The PDK used here is IHP SG13G2 with a modified .lib file: the timing, capacitance and power values were changed, while the .lef, .gds and wire RC files are unchanged. All results below are for the modified .lib, and differ from what the original PDK gives.

<file path="config.mk">
export PLATFORM = ihp-sg13g2
export DESIGN_NAME = bsg_nasti_write_arbiter
export DESIGN_NICKNAME = d
export VERILOG_FILES = /design/src/rtl/bsg_nasti_write_arbiter.sv
export SDC_FILE = /design/constraint.sdc
export NUM_CORES = 1
export LEC_CHECK = 0
export CAP_MARGIN = 20
export CORE_AREA = 18 18 276 279
export CTS_CLUSTER_SIZE = 4
export DETAILED_ROUTE_END_ITERATION = 16
export DIE_AREA = 0 0 294 297
export DONT_BUFFER_PORTS = 1
export LIB_FILES = /design/modified/sg13g2_stdcell_typ_1p20V_25C.lib
export PLACE_DENSITY_LB_ADDON = 0.1
export SETUP_SLACK_MARGIN = 0.5
export SYNTH_ARGS = -nofsm -noshare
export SYNTH_HDL_FRONTEND = slang
export SYNTH_HIERARCHICAL = 1
export SYNTH_SLANG_ARGS = --single-unit
</file>
<file path="constraint.sdc">
create_clock -name clk -period 4.3 [get_ports clk]
set_input_delay 0.215 -clock clk [delete_from_list [all_inputs] [get_ports clk]]
set_output_delay 0.215 -clock clk [all_outputs]
set_load 0.005 [all_outputs]
</file>
<file path="src/rtl/bsg_nasti_write_arbiter.sv">
// bsg_nasti_write_arbiter
//   Shares one NASTI write port (AW/W/B) among num_clients_p memory clients.
//   AW: round-robin arbitration, client index spliced into the outgoing ID
//       between the payload and the client ID ({payload, client, id}).
//   W : beats follow AW grant order via a small FIFO of granted client indices.
//   B : routed back to the client named by the ID client field; out-of-range
//       client fields are accepted and dropped.
//   Optional build macro BSG_NASTI_WARB_FIXED_PRIO_EN: fixed priority
//   (lowest valid index wins) instead of round-robin.
// Ports
//   clk, reset                      clock, synchronous active-high reset
//   c_aw_v_i/c_aw_data_i/c_aw_ready_o  per-client AW, data {payload,id}
//   c_w_v_i/c_w_data_i/c_w_ready_o     per-client W, data {payload,last}
//   c_b_v_o/c_b_data_o/c_b_ready_i     per-client B valid, broadcast data
//   m_aw_*, m_w_*, m_b_*               shared master-side channels

// Small FIFO of granted client indices.
// Latency: a push is visible at the head the cycle after it is written.
// Backpressure: caller must not push when full_o or pop when empty_o.
module bsg_nasti_warb_fifo #(
   parameter int width_p = 3,
   parameter int els_p   = 4
) (
   input  logic               clk,
   input  logic               reset,
   input  logic               push_v_i,
   input  logic [width_p-1:0] push_data_i,
   input  logic               pop_i,
   output logic               full_o,
   output logic               empty_o,
   output logic [width_p-1:0] head_o
);
   localparam int pw_lp = (els_p > 1) ? $clog2(els_p) : 1;
   localparam int cw_lp = $clog2(els_p + 1);

   logic [width_p-1:0] mem_r [els_p];
   logic [pw_lp-1:0]   wptr_r, rptr_r;
   logic [cw_lp-1:0]   count_r;

   assign full_o  = (count_r == cw_lp'(els_p));
   assign empty_o = (count_r == '0);
   assign head_o  = mem_r[rptr_r];

   always_ff @(posedge clk) begin
      if (push_v_i) mem_r[wptr_r] <= push_data_i;
   end

   always_ff @(posedge clk) begin
      if (reset) begin
         wptr_r  <= '0;
         rptr_r  <= '0;
         count_r <= '0;
      end else begin
         if (push_v_i)
            wptr_r <= (wptr_r == pw_lp'(els_p - 1)) ? '0 : wptr_r + pw_lp'(1);
         if (pop_i)
            rptr_r <= (rptr_r == pw_lp'(els_p - 1)) ? '0 : rptr_r + pw_lp'(1);
         if (push_v_i && !pop_i)
            count_r <= count_r + cw_lp'(1);
         else if (!push_v_i && pop_i)
            count_r <= count_r - cw_lp'(1);
      end
   end
endmodule

// Write-port arbiter: AW round-robin (or fixed priority), W in grant order, B routed by ID.
// Latency: AW/W/B forwarding is combinational; W of a burst starts >=1 cycle after its AW.
// Backpressure: AW stalls when the pending-burst FIFO is full; ready follows master ready.
module bsg_nasti_write_arbiter #(
   parameter int num_clients_p = 5,
   parameter int id_width_p    = 5,
   parameter int aw_width_p    = 64,
   parameter int w_width_p     = 65,
   parameter int b_width_p     = 2,
   parameter int wfifo_els_p   = 4,
   localparam int lg_lp = (num_clients_p > 1) ? $clog2(num_clients_p) : 1
) (
   input  logic                                                clk,
   input  logic                                                reset,
   input  logic [num_clients_p-1:0]                            c_aw_v_i,
   input  logic [num_clients_p*(aw_width_p+id_width_p)-1:0]    c_aw_data_i,
   output logic [num_clients_p-1:0]                            c_aw_ready_o,
   input  logic [num_clients_p-1:0]                            c_w_v_i,
   input  logic [num_clients_p*w_width_p-1:0]                  c_w_data_i,
   output logic [num_clients_p-1:0]                            c_w_ready_o,
   output logic [num_clients_p-1:0]                            c_b_v_o,
   output logic [b_width_p+id_width_p-1:0]                     c_b_data_o,
   input  logic [num_clients_p-1:0]                            c_b_ready_i,
   output logic                                                m_aw_v_o,
   output logic [aw_width_p+lg_lp+id_width_p-1:0]              m_aw_data_o,
   input  logic                                                m_aw_ready_i,
   output logic                                                m_w_v_o,
   output logic [w_width_p-1:0]                                m_w_data_o,
   input  logic                                                m_w_ready_i,
   input  logic                                                m_b_v_i,
   input  logic [b_width_p+lg_lp+id_width_p-1:0]               m_b_data_i,
   output logic                                                m_b_ready_o
);
   localparam int aw_cw_lp = aw_width_p + id_width_p;
   localparam logic [lg_lp:0] num_clients_lp = (lg_lp + 1)'(num_clients_p);

   // ---------------- AW arbitration ----------------
   logic                 lock_r;
   logic [lg_lp-1:0]     lock_client_r;
   logic [lg_lp-1:0]     arb_grant;
   logic [lg_lp-1:0]     grant;
   logic [aw_cw_lp-1:0]  aw_word;
   logic                 aw_hs;
   logic                 fifo_full, fifo_empty, fifo_pop;
   logic [lg_lp-1:0]     fifo_head;

`ifdef BSG_NASTI_WARB_FIXED_PRIO_EN
   always_comb begin
      arb_grant = '0;
      // Scan downward so the lowest valid index is the last (winning) write.
      for (int i = num_clients_p - 1; i >= 0; i--) begin
         if (c_aw_v_i[lg_lp'(i)]) arb_grant = lg_lp'(i);
      end
   end
`else
   logic [lg_lp-1:0] last_grant_r;
   logic             rr_found;
   int               rr_idx;

   always_comb begin
      arb_grant = '0;
      rr_found  = 1'b0;
      rr_idx    = 0;
      // Start just after the previous winner; one subtraction wraps since
      // last_grant_r + 1 + i never reaches 2*num_clients_p.
      for (int i = 0; i < num_clients_p; i++) begin
         rr_idx = int'(last_grant_r) + 1 + i;
         if (rr_idx >= num_clients_p) rr_idx = rr_idx - num_clients_p;
         if (!rr_found && c_aw_v_i[lg_lp'(rr_idx)]) begin
            rr_found  = 1'b1;
            arb_grant = lg_lp'(rr_idx);
         end
      end
   end
`endif

   // Once offered and stalled, the grant is frozen so the master sees a stable word.
   assign grant    = lock_r ? lock_client_r : arb_grant;
   assign aw_word  = c_aw_data_i[grant*aw_cw_lp +: aw_cw_lp];
   assign m_aw_v_o = (lock_r | (|c_aw_v_i)) & ~fifo_full;
   assign aw_hs    = m_aw_v_o & m_aw_ready_i;
   assign m_aw_data_o = {aw_word[aw_cw_lp-1:id_width_p], grant, aw_word[id_width_p-1:0]};

   always_comb begin
      c_aw_ready_o = '0;
      if (aw_hs) c_aw_ready_o[grant] = 1'b1;
   end

   always_ff @(posedge clk) begin
      if (reset) begin
         lock_r        <= 1'b0;
         lock_client_r <= '0;
`ifndef BSG_NASTI_WARB_FIXED_PRIO_EN
         last_grant_r  <= lg_lp'(num_clients_p - 1);
`endif
      end else if (aw_hs) begin
         lock_r        <= 1'b0;
`ifndef BSG_NASTI_WARB_FIXED_PRIO_EN
         last_grant_r  <= grant;
`endif
      end else if (m_aw_v_o) begin
         lock_r        <= 1'b1;
         lock_client_r <= grant;
      end
   end

   // ---------------- W forwarding ----------------
   logic [lg_lp-1:0]     w_head;
   logic [w_width_p-1:0] w_word;

   bsg_nasti_warb_fifo #(
      .width_p (lg_lp),
      .els_p   (wfifo_els_p)
   ) pending_fifo (
      .clk         (clk),
      .reset       (reset),
      .push_v_i    (aw_hs),
      .push_data_i (grant),
      .pop_i       (fifo_pop),
      .full_o      (fifo_full),
      .empty_o     (fifo_empty),
      .head_o      (fifo_head)
   );

   // Steer to client 0 when empty so an unwritten slot never drives the muxes.
   assign w_head     = fifo_empty ? '0 : fifo_head;
   assign w_word     = c_w_data_i[w_head*w_width_p +: w_width_p];
   assign m_w_v_o    = ~fifo_empty & c_w_v_i[w_head];
   assign m_w_data_o = w_word;
   assign fifo_pop   = m_w_v_o & m_w_ready_i & w_word[0];

   always_comb begin
      c_w_ready_o = '0;
      c_w_ready_o[w_head] = ~fifo_empty & m_w_ready_i;
   end

   // ---------------- B routing ----------------
   logic [lg_lp-1:0] b_client;
   logic             b_client_ok;

   assign b_client    = m_b_data_i[id_width_p +: lg_lp];
   assign b_client_ok = ({1'b0, b_client} < num_clients_lp);
   assign c_b_data_o  = {m_b_data_i[id_width_p+lg_lp +: b_width_p], m_b_data_i[id_width_p-1:0]};
   // Responses for nonexistent clients are swallowed so the master never hangs.
   assign m_b_ready_o = b_client_ok ? c_b_ready_i[b_client] : 1'b1;

   always_comb begin
      c_b_v_o = '0;
      for (int k = 0; k < num_clients_p; k++) begin
         c_b_v_o[k] = m_b_v_i & (b_client == lg_lp'(k));
      end
   end
endmodule

</file>
<file path="ihp-sg13g2_excerpts/config.mk">
# Some lines of ihp-sg13g2/config.mk
# A value set with ?= is a default, which the design's own settings replace.
export DONT_USE_CELLS += \
sg13g2_lgcp_1 \
sg13g2_sighold \
sg13g2_slgcp_1 \
sg13g2_dfrbp_2
export MIN_ROUTING_LAYER    ?= Metal2
export MAX_ROUTING_LAYER    ?= Metal5
</file>
<file path="ihp-sg13g2_excerpts/tech.lef">
# Some lines of ihp-sg13g2/lef/sg13g2_tech.lef
LAYER Metal1
  TYPE ROUTING ;
  DIRECTION HORIZONTAL ;
  PITCH 0.42 ;
  WIDTH 0.16 ;
END Metal1
LAYER Metal2
  TYPE ROUTING ;
  DIRECTION VERTICAL ;
  PITCH 0.48 ;
  WIDTH 0.20 ;
END Metal2
LAYER Metal3
  TYPE ROUTING ;
  DIRECTION HORIZONTAL ;
  PITCH 0.42 ;
  WIDTH 0.20 ;
END Metal3
LAYER Metal4
  TYPE ROUTING ;
  DIRECTION VERTICAL ;
  PITCH 0.48 ;
  WIDTH 0.20 ;
END Metal4
LAYER Metal5
  TYPE ROUTING ;
  DIRECTION HORIZONTAL ;
  PITCH 0.42 ;
  WIDTH 0.20 ;
END Metal5
# Some lines of ihp-sg13g2/lef/sg13g2_stdcell.lef
SITE CoreSite
  CLASS CORE ;
  SIZE 0.48 BY 3.78 ;
END CoreSite
</file>
<file path="ihp-sg13g2_excerpts/setRC.tcl">
# Some lines of ihp-sg13g2/setRC.tcl
# kohm/um and pF/um, for estimates until the routed wires are extracted.
set_layer_rc -layer Metal2 -resistance 2.53519E-03 -capacitance 1.69121E-04
set_layer_rc -layer Metal3 -resistance 1.54329E-03 -capacitance 1.82832E-04
set_layer_rc -layer Metal4 -resistance 6.31424E-04 -capacitance 1.66454E-04
set_layer_rc -layer Metal5 -resistance 6.84051E-04 -capacitance 8.57431E-05
set_wire_rc -signal -resistance 2.07259E-03 -capacitance 1.73072E-04
set_wire_rc -clock -resistance 2.48603E-03 -capacitance 1.44812E-04
</file>
<file path="ihp-sg13g2_excerpts/modified/cells.lib">
/* modified .lib (not the original values) */
/* An excerpt, not the whole library; the values are the modified ones that the flow read. Cells:
   for some kinds of gate, the type with the most total area after synthesis of the first run. Some
   cells of the worst setup path after synthesis of the first run are included. Delay tables are
   given for some arcs of that path, cut to the rows and columns near its slews and loads. Where
   several tables fit an arc's edges, the slowest sets its delay; tables that set no delay on this
   path are left out. Further tables are examples, with their first few index points only.
   Everything else is left out. */
/* /design/modified/sg13g2_stdcell_typ_1p20V_25C.lib (modified) */
library (sg13g2_stdcell_typ_1p20V_25C) {
  delay_model : table_lookup;
  capacitive_load_unit (1,pf);
  leakage_power_unit : "1pW";
  time_unit : "1ns";
  voltage_unit : "1V";
  input_threshold_pct_fall : 50;
  input_threshold_pct_rise : 50;
  nom_voltage : 1.2;
  output_threshold_pct_fall : 50;
  output_threshold_pct_rise : 50;
  slew_lower_threshold_pct_fall : 20;
  slew_lower_threshold_pct_rise : 20;
  slew_upper_threshold_pct_fall : 80;
  slew_upper_threshold_pct_rise : 80;
  power_lut_template (POWER_7x7ds1) {
    variable_1 : input_transition_time;
    variable_2 : total_output_net_capacitance;
  }
  lu_table_template (TIMING_DELAY_7x7ds1) {
    variable_1 : input_net_transition;
    variable_2 : total_output_net_capacitance;
  }
  cell (sg13g2_a21o_1) {
    area : 12.7008;
    cell_leakage_power : 248.525;
    pin (X) {
      direction : "output";
      function : "((A1*A2)+B1)";
      internal_power () {
        related_pin : "B1";
        rise_power (POWER_7x7ds1) {
          index_1 ("0.0186, 0.0966");
          index_2 ("0.001, 0.0234, 0.039");
          values ( \
            "0.00472872, 0.00504358, 0.00504466", \
            "0.00445935, 0.00472656, 0.00482802" \
          );
        }
      }
    }
    pin (A1) {
      direction : "input";
      capacitance : 0.00279911;
    }
    pin (A2) {
      direction : "input";
      capacitance : 0.00289156;
    }
    pin (B1) {
      direction : "input";
      capacitance : 0.00271058;
    }
  }
  cell (sg13g2_a21oi_2) {
    area : 14.5152;
    pin (Y) {
      direction : "output";
      function : "!((A1*A2)+B1)";
      timing () {
        related_pin : "A2";
        timing_sense : negative_unate;
        timing_type : combinational;
        cell_fall (TIMING_DELAY_7x7ds1) {
          index_1 ("0.0186, 0.0966");
          index_2 ("0.001, 0.0468, 0.078");
          values ( \
            "0.0582369, 0.197233, 0.288953", \
            "0.0982417, 0.250696, 0.343144" \
          );
        }
      }
    }
    pin (A1) {
      direction : "input";
      capacitance : 0.00598743;
    }
    pin (A2) {
      direction : "input";
      capacitance : 0.00626269;
    }
    pin (B1) {
      direction : "input";
      capacitance : 0.00580931;
    }
  }
  cell (sg13g2_and3_1) {
    area : 12.7008;
    cell_leakage_power : 327.056;
    pin (X) {
      direction : "output";
      function : "(A*B*C)";
      timing () {
        related_pin : "A";
        timing_sense : positive_unate;
        timing_type : combinational;
        cell_rise (TIMING_DELAY_7x7ds1) {
          index_1 ("0.0186, 0.0966, 0.174");
          index_2 ("0.001, 0.0234, 0.039");
          values ( \
            "0.176205, 0.324396, 0.410563", \
            "0.238532, 0.387723, 0.474455", \
            "0.283904, 0.436104, 0.522879" \
          );
        }
      }
    }
    pin (A) {
      direction : "input";
      capacitance : 0.00294144;
    }
    pin (B) {
      direction : "input";
      capacitance : 0.00291672;
    }
    pin (C) {
      direction : "input";
      capacitance : 0.00292608;
    }
  }
  cell (sg13g2_buf_1) {
    area : 7.2576;
    cell_leakage_power : 254.832;
    pin (X) {
      direction : "output";
      function : "A";
    }
    pin (A) {
      direction : "input";
      capacitance : 0.00258026;
    }
  }
  cell (sg13g2_buf_16) {
    area : 45.36;
    pin (X) {
      direction : "output";
      function : "A";
      timing () {
        related_pin : "A";
        timing_sense : positive_unate;
        timing_type : combinational;
        cell_rise (TIMING_DELAY_7x7ds1) {
          index_1 ("0.0186, 0.0966, 0.174, 0.3294, 0.6408");
          index_2 ("0.001, 0.3744");
          values ( \
            "0.0889917, 0.206608", \
            "0.14884, 0.268354", \
            "0.187661, 0.310381", \
            "0.244116, 0.373604", \
            "0.321705, 0.467465" \
          );
        }
      }
    }
    pin (A) {
      direction : "input";
      capacitance : 0.0194369;
    }
  }
  cell (sg13g2_dfrbpq_1) {
    area : 48.9888;
    cell_leakage_power : 684.091;
    pin (Q) {
      direction : "output";
      function : "IQ";
      timing () {
        related_pin : "CLK";
        timing_sense : non_unate;
        timing_type : rising_edge;
        cell_rise (TIMING_DELAY_7x7ds1) {
          index_1 ("0.0186, 0.0966");
          index_2 ("0.001, 0.0234, 0.039");
          values ( \
            "0.301682, 0.427603, 0.511203", \
            "0.374194, 0.501225, 0.585049" \
          );
        }
      }
    }
    pin (CLK) {
      direction : "input";
      capacitance : 0.00371137;
    }
    pin (D) {
      direction : "input";
      capacitance : 0.00190229;
    }
    pin (RESET_B) {
      direction : "input";
      capacitance : 0.00681612;
    }
    ff (IQ,IQN) {
      clear : "RESET_B'";
      clocked_on : "CLK";
      next_state : "D";
    }
  }
  cell (sg13g2_inv_1) {
    area : 5.4432;
    cell_leakage_power : 111.516;
    pin (Y) {
      direction : "output";
      function : "!(A)";
      timing () {
        related_pin : "A";
        timing_sense : negative_unate;
        timing_type : combinational;
        cell_rise (TIMING_DELAY_7x7ds1) {
          index_1 ("0.0186, 0.0966, 0.174");
          index_2 ("0.001, 0.0234, 0.039");
          values ( \
            "0.0320809, 0.132439, 0.199894", \
            "0.0621401, 0.198711, 0.268854", \
            "0.0771565, 0.251207, 0.32953" \
          );
        }
      }
    }
    pin (A) {
      direction : "input";
      capacitance : 0.00375636;
    }
  }
  cell (sg13g2_mux2_1) {
    area : 18.144;
    cell_leakage_power : 569.043;
    pin (X) {
      direction : "output";
      function : "(!S*A0)+(S*A1)";
      timing () {
        related_pin : "S";
        timing_sense : negative_unate;
        timing_type : combinational;
        when : "(A0 * !A1)";
        cell_fall (TIMING_DELAY_7x7ds1) {
          index_1 ("0.0966, 0.174, 0.3294");
          index_2 ("0.001, 0.0234");
          values ( \
            "0.338824, 0.468854", \
            "0.380734, 0.510531", \
            "0.440851, 0.570833" \
          );
        }
      }
    }
    pin (A0) {
      direction : "input";
      capacitance : 0.00367033;
    }
    pin (A1) {
      direction : "input";
      capacitance : 0.00380769;
    }
    pin (S) {
      direction : "input";
      capacitance : 0.00666641;
    }
  }
  cell (sg13g2_nand3_1) {
    area : 9.072;
    cell_leakage_power : 162.164;
    pin (Y) {
      direction : "output";
      function : "!(A*B*C)";
      timing () {
        related_pin : "C";
        timing_sense : negative_unate;
        timing_type : combinational;
        cell_fall (TIMING_DELAY_7x7ds1) {
          index_1 ("0.0966, 0.174, 0.3294");
          index_2 ("0.001, 0.0234, 0.039");
          values ( \
            "0.0886954, 0.239426, 0.339394", \
            "0.106881, 0.267696, 0.368981", \
            "0.131876, 0.316109, 0.423229" \
          );
        }
      }
      internal_power () {
        related_pin : "C";
        rise_power (POWER_7x7ds1) {
          index_1 ("0.0186, 0.0966");
          index_2 ("0.001, 0.0234");
          values ( \
            "0.00188598, 0.00189554", \
            "0.00171573, 0.00180998" \
          );
        }
      }
    }
    pin (A) {
      direction : "input";
      capacitance : 0.0037437;
    }
    pin (B) {
      direction : "input";
      capacitance : 0.00391234;
    }
    pin (C) {
      direction : "input";
      capacitance : 0.00387292;
    }
  }
  cell (sg13g2_nor2_1) {
    area : 7.2576;
    cell_leakage_power : 192.383;
    pin (Y) {
      direction : "output";
      function : "!(A+B)";
      timing () {
        related_pin : "A";
        timing_sense : negative_unate;
        timing_type : combinational;
        cell_rise (TIMING_DELAY_7x7ds1) {
          index_1 ("0.0186, 0.0966, 0.174");
          index_2 ("0.001, 0.0234");
          values ( \
            "0.0436258, 0.179834", \
            "0.068235, 0.212202", \
            "0.0816067, 0.240444" \
          );
        }
      }
    }
    pin (A) {
      direction : "input";
      capacitance : 0.0044698;
    }
    pin (B) {
      direction : "input";
      capacitance : 0.00429102;
    }
  }
  cell (sg13g2_o21ai_1) {
    area : 9.072;
    cell_leakage_power : 158.3;
    pin (Y) {
      direction : "output";
      function : "!((A1+A2)*B1)";
      timing () {
        related_pin : "A2";
        timing_sense : negative_unate;
        timing_type : combinational;
        cell_rise (TIMING_DELAY_7x7ds1) {
          index_1 ("0.0186, 0.0966, 0.174");
          index_2 ("0.001, 0.0234, 0.039");
          values ( \
            "0.111704, 0.413255, 0.618336", \
            "0.167884, 0.481305, 0.687058", \
            "0.207315, 0.547778, 0.754368" \
          );
        }
      }
      internal_power () {
        related_pin : "B1";
        rise_power (POWER_7x7ds1) {
          index_1 ("0.0186, 0.0966");
          index_2 ("0.001, 0.0234, 0.039");
          values ( \
            "0.00141543, 0.00184466, 0.00183829", \
            "0.00128725, 0.0016474, 0.00167997" \
          );
        }
      }
    }
    pin (A1) {
      direction : "input";
      capacitance : 0.00502361;
    }
    pin (A2) {
      direction : "input";
      capacitance : 0.00497749;
    }
    pin (B1) {
      direction : "input";
      capacitance : 0.00478235;
    }
  }
  cell (sg13g2_or2_1) {
    area : 9.072;
    cell_leakage_power : 190.726;
    pin (X) {
      direction : "output";
      function : "(A+B)";
      timing () {
        related_pin : "A";
        timing_sense : positive_unate;
        timing_type : combinational;
        cell_fall (TIMING_DELAY_7x7ds1) {
          index_1 ("0.0186, 0.0966, 0.174");
          index_2 ("0.001, 0.0234");
          values ( \
            "0.127965, 0.217179", \
            "0.168481, 0.25883", \
            "0.196781, 0.289452" \
          );
        }
      }
    }
    pin (A) {
      direction : "input";
      capacitance : 0.00274031;
    }
    pin (B) {
      direction : "input";
      capacitance : 0.0025498;
    }
  }
  cell (sg13g2_tiehi) {
    area : 7.2576;
    cell_leakage_power : 80.1312;
    pin (L_HI) {
      direction : "output";
      function : "1";
    }
  }
  cell (sg13g2_xnor2_1) {
    area : 14.5152;
    cell_leakage_power : 223.982;
    pin (Y) {
      direction : "output";
      function : "!(A^B)";
      timing () {
        related_pin : "A";
        timing_sense : positive_unate;
        timing_type : combinational;
        when : "B";
        cell_rise (TIMING_DELAY_7x7ds1) {
          index_1 ("0.0186, 0.0966");
          index_2 ("0.001, 0.0234, 0.039");
          values ( \
            "0.125431, 0.242353, 0.316759", \
            "0.178725, 0.297342, 0.372113" \
          );
        }
      }
    }
    pin (A) {
      direction : "input";
      capacitance : 0.00657749;
    }
    pin (B) {
      direction : "input";
      capacitance : 0.00595332;
    }
  }
}
</file>
Results with the modified .lib:
### The excerpt's cells in the synthesized netlist of the first run

Cells by type
* o21ai_1: number 219, area of all instances 1986.8 µm²
* nand3_1: number 214, area of all instances 1941.4 µm²
* a21o_1: number 139, area of all instances 1765.4 µm²
* dfrbpq_1: number 28, area of all instances 1371.7 µm²
* and3_1: number 71, area of all instances 901.8 µm²
* buf_1: number 99, area of all instances 718.5 µm²
* a21oi_2: number 33, area of all instances 479.0 µm²
* inv_1: number 86, area of all instances 468.1 µm²
* mux2_1: number 25, area of all instances 453.6 µm²
* buf_16: number 9, area of all instances 408.2 µm²
* nor2_1: number 36, area of all instances 261.3 µm²
* xnor2_1: number 4, area of all instances 58.1 µm²
* or2_1: number 4, area of all instances 36.3 µm²
* tiehi: number 2, area of all instances 14.5 µm²
* types not in the excerpt (24): number 419, area of all instances 4431.6 µm²
* total: number 1388, area of all instances 15296.3 µm²

### Worst setup path after synthesis of the first run, arc by arc

Ideal clock, no wire load.

* path type: register -> output
* launch clock arrival: 0.0000 ns

Arcs
* dfrbpq_1: arc CLK to Q, edges rise to rise, input slew 0.0000 ns, output load 0.0236 pF, arc delay 0.4110 ns
* buf_16: arc A to X, edges rise to rise, input slew 0.2005 ns, output load 0.0388 pF, arc delay 0.2098 ns
* xnor2_1: arc A to Y, edges rise to rise, input slew 0.0511 ns, output load 0.0067 pF, arc delay 0.1777 ns
* mux2_1: arc S to X, edges rise to fall, input slew 0.1565 ns, output load 0.0030 pF, arc delay 0.3831 ns
* a221oi_1: arc A2 to Y, edges fall to rise, input slew 0.0738 ns, output load 0.0100 pF, arc delay 0.3154 ns
* a221oi_1: arc B2 to Y, edges rise to fall, input slew 0.2797 ns, output load 0.0040 pF, arc delay 0.1973 ns
* buf_4: arc A to X, edges fall to fall, input slew 0.1368 ns, output load 0.0305 pF, arc delay 0.2127 ns
* or2_1: arc A to X, edges fall to fall, input slew 0.0663 ns, output load 0.0049 pF, arc delay 0.1684 ns
* o21ai_1: arc A1 to Y, edges fall to rise, input slew 0.0491 ns, output load 0.0131 pF, arc delay 0.3125 ns
* buf_8: arc A to X, edges rise to rise, input slew 0.3177 ns, output load 0.1036 pF, arc delay 0.3105 ns
* buf_16: arc A to X, edges rise to rise, input slew 0.1160 ns, output load 0.1353 pF, arc delay 0.2019 ns
* buf_16: arc A to X, edges rise to rise, input slew 0.0804 ns, output load 0.0636 pF, arc delay 0.1564 ns
* a21oi_2: arc A2 to Y, edges rise to fall, input slew 0.0513 ns, output load 0.0047 pF, arc delay 0.0867 ns
* o21ai_1: arc A2 to Y, edges fall to rise, input slew 0.0929 ns, output load 0.0040 pF, arc delay 0.2075 ns
* nand3_1: arc C to Y, edges rise to fall, input slew 0.1647 ns, output load 0.0050 pF, arc delay 0.1332 ns

* arrival: 3.4842 ns
* required time: 4.0850 ns
* setup slack: 0.6008 ns

Results with the modified .lib:
==> results.md, run 1 <==
- Status: finished, final reports clean
- Initial antenna violation count: 1
- Clock Skews: 6.33 ps
- Post-synthesis sequential area ratio: 0.0897
- Critical path required time: 4090 ps
- Seq. cell area: 0.00138 mm^2
- Root Driver: buf_8
- CTS max path bufs: 2
- Yosys reg bits: 28
- Least-Margin Pin Slew: 661 ps
- Routed length on Metal2: 38.4 mm
- Fraction of layout cells with a size suffix above 1: 0.156
- LEAKAGE: 4420 nW
- Setup CP Type: reg2out
- Worst-path cell chain: buf_8, mux2_1, mux2_1, mux2_2, or3_1, and4_1, o21ai_1, buf_2, buf_8, buf_4, buf_8, buf_2, a21oi_1, o21ai_1, nand3_1
- Syn. warnings: 4
- Max-fanout violation count: 0
- GRT Util Overall: 0.108
- Pwr Total: 4.68 mW
- CP peak stage delay: 410 ps
- IO Port Bufs: 0
- Yosys cell types: 38
- CP startpoint kind: register
- Top layer in use: Metal5
- Crit-path max FO: 7
- DRT Pass-1 Iters: 5
- Vias in the first global route: 11.1k
- Most common cell after layout, fill and taps aside: o21ai_1
- Most frequent cells in the layout: o21ai_1 (219), nand3_1 (214), buf_1 (154)
- Synthesized area per cell: 11.0 um^2
- Vias per cell: 7.18
- Total grt overflow: 0
- Critical path's slowest cell: dfrbpq_2
- ANT cells: 0
- Pins Over Slew Limit: 0
- RSZ-0062 raised after global routing: true
- Syn Inst Count: 1388
- Clk sinks: 28
- Layout area overhead: 21.0%
- Worst-Skew Late Latency: 260 ps
- Post-CTS Hold Buffers: 0
- Critical path arrival: 4070 ps
- Row count: 68
- First-pass GRT wire length: 103 mm
- Avg WL per Cell: 49.8 um
- Fmax: 234 MHz
- Metal4 WL: 3.39 mm
- Post-Syn Area: 0.0153 mm^2
- Rel. slew slack: 0.736
- Die Ht: 297 um
- Final ANT Viol Nets: 0
- Clock-pin slew on the worst setup and hold paths: 60 ps
- Post-Route WL: 78.7 mm
- Area occupied by multi-input gates: 0.0115 mm^2
- Cell Count, Final, Fillers Out: 1580
- Fillers: 4748
- Critical Path End Type: output pin
- DRC: 0
- Placed Cells: 1539
- Starting utilization of the core area: 0.231
- Setup slack, reg-to-reg: 380 ps
- Die X: 294 um
- Period minus WS final: 4280 ps
- Max_cap viols: 0
- Gpl congestion: 0.622
- Via count: 11.3k
- CTS H-tree lvls: 2
- CTS tree: built
- Initial DRC Count: 984
- Total CTS buffers: 5
- Finish-stage setup viols: 0
- WHS: 31.7 ps
- Final TNS setup: 0 ps
- Worst hold path type: in2reg
- DP HPWL: 71.1 mm
- Period utilization: 0.996
- Endpoints failing hold: 0
- Largest net degree at the start of global routing: 18
- Most common cell on crit path: buf_8
- Num tapcells: 0
- Worst vdd ir: 5050 uV
- WL Metal3: 36.8 mm
- # IOs: 862
- Core Area: 0.0663 mm^2
- Cell Pwr Density: 253 mW/mm^2
- Nets: 2282
- Core Util, Final: 0.279
- Die area: 0.0873 mm^2
worst max-delay path, delay by kind of cell (launching register included):
family	cells	cell delay, ps
buffers and inverters	6	1110
muxes	3	990
and+or+nand+nor	3	650
AOI/OAI and AO/OA	3	650
DFF	1	410
final timing paths:
path                                  from                       endpoint  depth (start not counted)
max reg2reg   last_grant_r[0]$_SDFFE_PP0P_   last_grant_r[0]$_SDFFE_PP0P_                         15
min reg2reg  lock_client_r[2]$_SDFFE_PP0P_  lock_client_r[2]$_SDFFE_PP0P_                          2
max           last_grant_r[0]$_SDFFE_PP0P_                m_aw_data_o[34]                         15
min                                  reset  lock_client_r[0]$_SDFFE_PP0P_                          1
registers in the layout (all words and copies together) (netlist names), named ones only:
signal,flops
lock_client_r,3
lock_r,1
pending_fifo/mem_r,12
pending_fifo/wptr_r,2
pending_fifo/rptr_r,2
last_grant_r,3
pending_fifo/count_r,3
report_power, final:
part / internal [mW] / switching, mW / total [mW]
registers: 0.417 / 0.0351 / 0.452
clock network: 0.0843 / 0.0785 / 0.167
logic: 1.78 / 2.28 / 4.06
synth_stat cells:
master | count | area (um^2)
o21ai_1 | 219 | 1990
nand3_1 | 214 | 1940
a21o_1 | 139 | 1770
a21oi_1 | 116 | 1050
buf_1 | 99 | 719
inv_1 | 86 | 468
a22oi_1 | 73 | 792
and2_1 | 72 | 653
and3_1 | 71 | 902
nor2_1 | 36 | 261
a21oi_2 | 33 | 479
buf_2 | 31 | 281
dfrbpq_1 | 28 | 1370
mux2_1 | 25 | 454
nor3_1 | 18 | 163
buf_8 | 17 | 401
nand2b_1 | 17 | 154
nand2_1 | 14 | 102
buf_4 | 13 | 189
nor2b_1 | 13 | 118
buf_16 | 9 | 408
a221oi_1 | 6 | 87.1
nand3b_1 | 6 | 76.2
nor4_1 | 4 | 43.5
or2_1 | 4 | 36.3
xnor2_1 | 4 | 58.1
mux4_1 | 3 | 114
nand4_1 | 3 | 32.7
xor2_1 | 3 | 43.5
and4_1 | 2 | 29.0
inv_2 | 2 | 14.5
tiehi | 2 | 14.5
and2_2 | 1 | 10.9
mux2_2 | 1 | 20.0
nand2_2 | 1 | 10.9
nor3_2 | 1 | 16.3
or3_1 | 1 | 12.7
or4_1 | 1 | 14.5
metal layers:
metal | vias up | track usage
Metal5 | - | 0.0000794
Metal4 | 10 | 0.00536
Metal3 | 432 | 0.177
Metal2 | 5533 | 0.258
Metal1 | 5362 | -
layout make-up:
type	count	share of cell area
flip-flops and latches	28	0.0745
multi-input cells	1101	0.624
repair buffers	330	0.257
inverters	88	0.0270
clock buffers	5	0.00637
tie cells	28	0.0110
stage by stage:
step	setup slack [ps]	area [um^2]
after floorplan	601	15500
after global placement	-20.6	16400
after detailed placement	-105	16400
after CTS	-10.3	17700
after global routing	-315	18500
final	19.2	18500
cell families after synthesis:
family | share of synthesized area
other cells | 0.000949
simple gates | 0.299
buf+inv | 0.162
mux | 0.0384
compound gates | 0.403
flops | 0.0897
xor+xnor | 0.00664
timing repair:
item | 4_1_cts | 5_1_grt
gates resized for setup | 127 | 89
pin swaps | 90 | 89
setup buffers | 22 | 14
endpoints found under the setup margin | 148 | 150
(Power assumes the default switching activity.)
==> inputs of run 2 (changes only) <==
SETUP_SLACK_MARGIN = 0.2   (was 0.5)
Results with the modified .lib:
==> run 2 against run 1 <==
  * The run now ends with negative setup slack unresolved
  * Flip-flop and latch count unchanged
  * Register-to-register slack about the same
  * Combinational power decreased by 5.4%
  * Power decreased by 4.8%
  * Hold slack improved by 1.7 ps
  * Die area unchanged
  * Count of clock-buffer cells in the layout unchanged
  * Critical endpoint is now m_aw_data_o[62]
  * Highest routed layer unchanged
==> results.md, run 2 (synthesis gave the netlist of run 1 again) <==
- Pre-CTS setup slack: -105 ps (unchanged)
- Finish-stage setup viols: 1 (+1)
- GR Layer Usage Metal2: 0.259 (+0.000820)
- DRT Pass-1 Iters: 5 (unchanged)
- Gpl congestion: 0.622 (unchanged)
- Clock Skews: 5.99 ps (-0.340 ps)
- Final Worst Setup Slack: -15.1 ps (-34.2 ps)
- Initial DRC Count: 885 (-10%)
- Endpoints failing hold: 0 (unchanged)
- Total grt overflow: 0 (unchanged)
- Vias per cell: 7.23 (+0.70%)
- Least-Margin Pin Slew: 652 ps (-9.04 ps)
- Most common cell after layout, fill and taps aside: o21ai_1
- Most frequent cells in the layout: o21ai_1 (219), nand3_1 (214), buf_1 (176)
- Via count: 11.4k (+0.19%)
- Initial antenna violation count: 1 (unchanged)
- Post-Route WL: 78.6 mm (-0.17%)
- IO Port Bufs: 0 (unchanged)
- Critical path required time: 4090 ps (about the same)
- Starting utilization of the core area: 0.231 (unchanged)
- Final ANT Viol Nets: 0 (unchanged)
- CTS max path bufs: 2 (unchanged)
- Largest register FFs: 12 (unchanged)
- Cell Pwr Density: 248 mW/mm^2 (-1.9%)
- Metal3 Use GR: 0.177 (about the same)
- Max_cap viols: 0 (unchanged)
- Row count: 68 (unchanged)
- Setup CP Type: reg2out
- Fillers: 4778 (+0.63%)
- CTS H-tree lvls: 2 (unchanged)
- Root Driver: buf_8
- CP startpoint kind: register
- Nets: 2274 (-0.35%)
- GRT Util Overall: 0.108 (about the same)
- Worst vdd ir: 4880 uV (-3.5%)
- DRC: 0 (unchanged)
- Metal4 Use GR: 0.00478 (-0.000579)
- Area occupied by multi-input gates: 0.0115 mm^2 (-0.38%)
- Avg WL per Cell: 50.0 um (+0.34%)
- Total CTS buffers: 5 (unchanged)
- Critical path's slowest cell: o21ai_1
- Die Ht: 297 um (unchanged)
- Num tapcells: 0 (unchanged)
- Period utilization: 1.00 (+0.00796)
- Critical path arrival: 4100 ps (+30 ps)
- Die X: 294 um (unchanged)
- GRT busiest layer: Metal2
- DP HPWL: 71.1 mm (unchanged)
- Seq. cell area: 0.00138 mm^2 (unchanged)
- Final TNS setup: -15.1 ps (-15.1 ps)
- LEAKAGE: 4430 nW (+0.22%)
- First-pass GRT wire length: 103 mm (about the same)
- CTS tree: built
- Fmax: 232 MHz (-0.79%)
- Status: finished, violations left
- Die area: 0.0873 mm^2 (unchanged)
- Layout area overhead: 17.3%
- Fraction of layout cells with a size suffix above 1: 0.131 (-0.0253)
- Max-fanout violation count: 0 (unchanged)
- Worst-path cell chain: buf_8, buf_4, buf_2, nor2_1, a22oi_1, o21ai_1, buf_1, nand3b_1, and4_1, o21ai_1, buf_2, buf_8, buf_16, buf_16, and3_1, o21ai_1, nand3_1
- Post-CTS Hold Buffers: 0 (unchanged)
- Largest net degree at the start of global routing: 18 (unchanged)
- Crit-path max FO: 8 (+1)
- Worst hold path type: in2reg
- Pwr Total: 4.46 mW (-4.8%)
- ANT cells: 0 (unchanged)
- Failing checks: negative setup slack
- Worst-Skew Late Latency: 260 ps (about the same)
- Most common cell on crit path: o21ai_1
- Vias in the first global route: 11.1k (-0.12%)
- Rel. slew slack: 0.740 (+0.00360)
- # IOs: 862 (unchanged)
- Period minus WS final: 4320 ps (+34.2 ps)
- Critical Path End Type: output pin
- Pins Over Slew Limit: 0 (unchanged)
- Clk sinks: 28 (unchanged)
- Clock-pin slew on the worst setup and hold paths: 60 ps (about the same)
- RSZ-0062 raised after global routing: true
- Core Area: 0.0663 mm^2 (unchanged)
- Top reg by flops: pending_fifo/mem_r
- CP peak stage delay: 430 ps (+20 ps)
[run 2: metrics by stage]
step           hold WS [ps]  cells  cell area [um^2]  utilization
3_3_place_gp            326   1539             16400        0.248
5_1_grt                20.1   1572             17900        0.271
6_report               33.4   1572             17900        0.271
3_5_place_dp            333   1539             16400        0.248
4_1_cts                28.9   1565             17700        0.267
2_1_floorplan           484   1414             15500            -
[run 2: cell type report]
cell class	instances	share of cell area
multi-input cells	1101	0.641
repair buffers	322	0.237
flip-flops and latches	28	0.0768
inverters	88	0.0271
tie cells	28	0.0113
clock buffers	5	0.00657
[run 2: layer usage]
layer	share of wire	wire [um]	vias up
Metal4	0.047	3670	15
Metal1	-	-	5342
Metal2	0.48	38100	5541
Metal3	0.47	36800	461
Metal5	0.00069	54	-
[run 2: report_power, final]
group          switching, mW  internal [mW]  total [mW]
Sequential            0.0342          0.417       0.451
Combinational           2.23           1.61        3.84
Clock                 0.0780         0.0843       0.166
Total                   2.34           2.11        4.46
[run 2: path summary, 6_finish.rpt]
path                                                    start                            end  slack (ps)  cells past startpoint
worst max-delay path             last_grant_r[0]$_SDFFE_PP0P_                m_aw_data_o[62]         -20                     17
worst min-delay path                                    reset  lock_client_r[0]$_SDFFE_PP0P_          30                      1
worst max register to register   last_grant_r[0]$_SDFFE_PP0P_   last_grant_r[0]$_SDFFE_PP0P_         370                     15
worst min register to register  lock_client_r[2]$_SDFFE_PP0P_  lock_client_r[2]$_SDFFE_PP0P_         580                      2
[run 2: worst max-delay path: cells and delay by family (launching register included)]
kind | cells | cell delay, ps
buf+inv | 8 | 1420
simple gates | 5 | 960
compound gates | 4 | 1040
flops | 1 | 410
[run 2: what timing repair did]
action                     4_1_cts  5_1_grt
resized for setup              112       31
setup endpoints to repair      120      109
pin swaps                       90       51
gates cloned                     0        0
setup buffers                   21        7
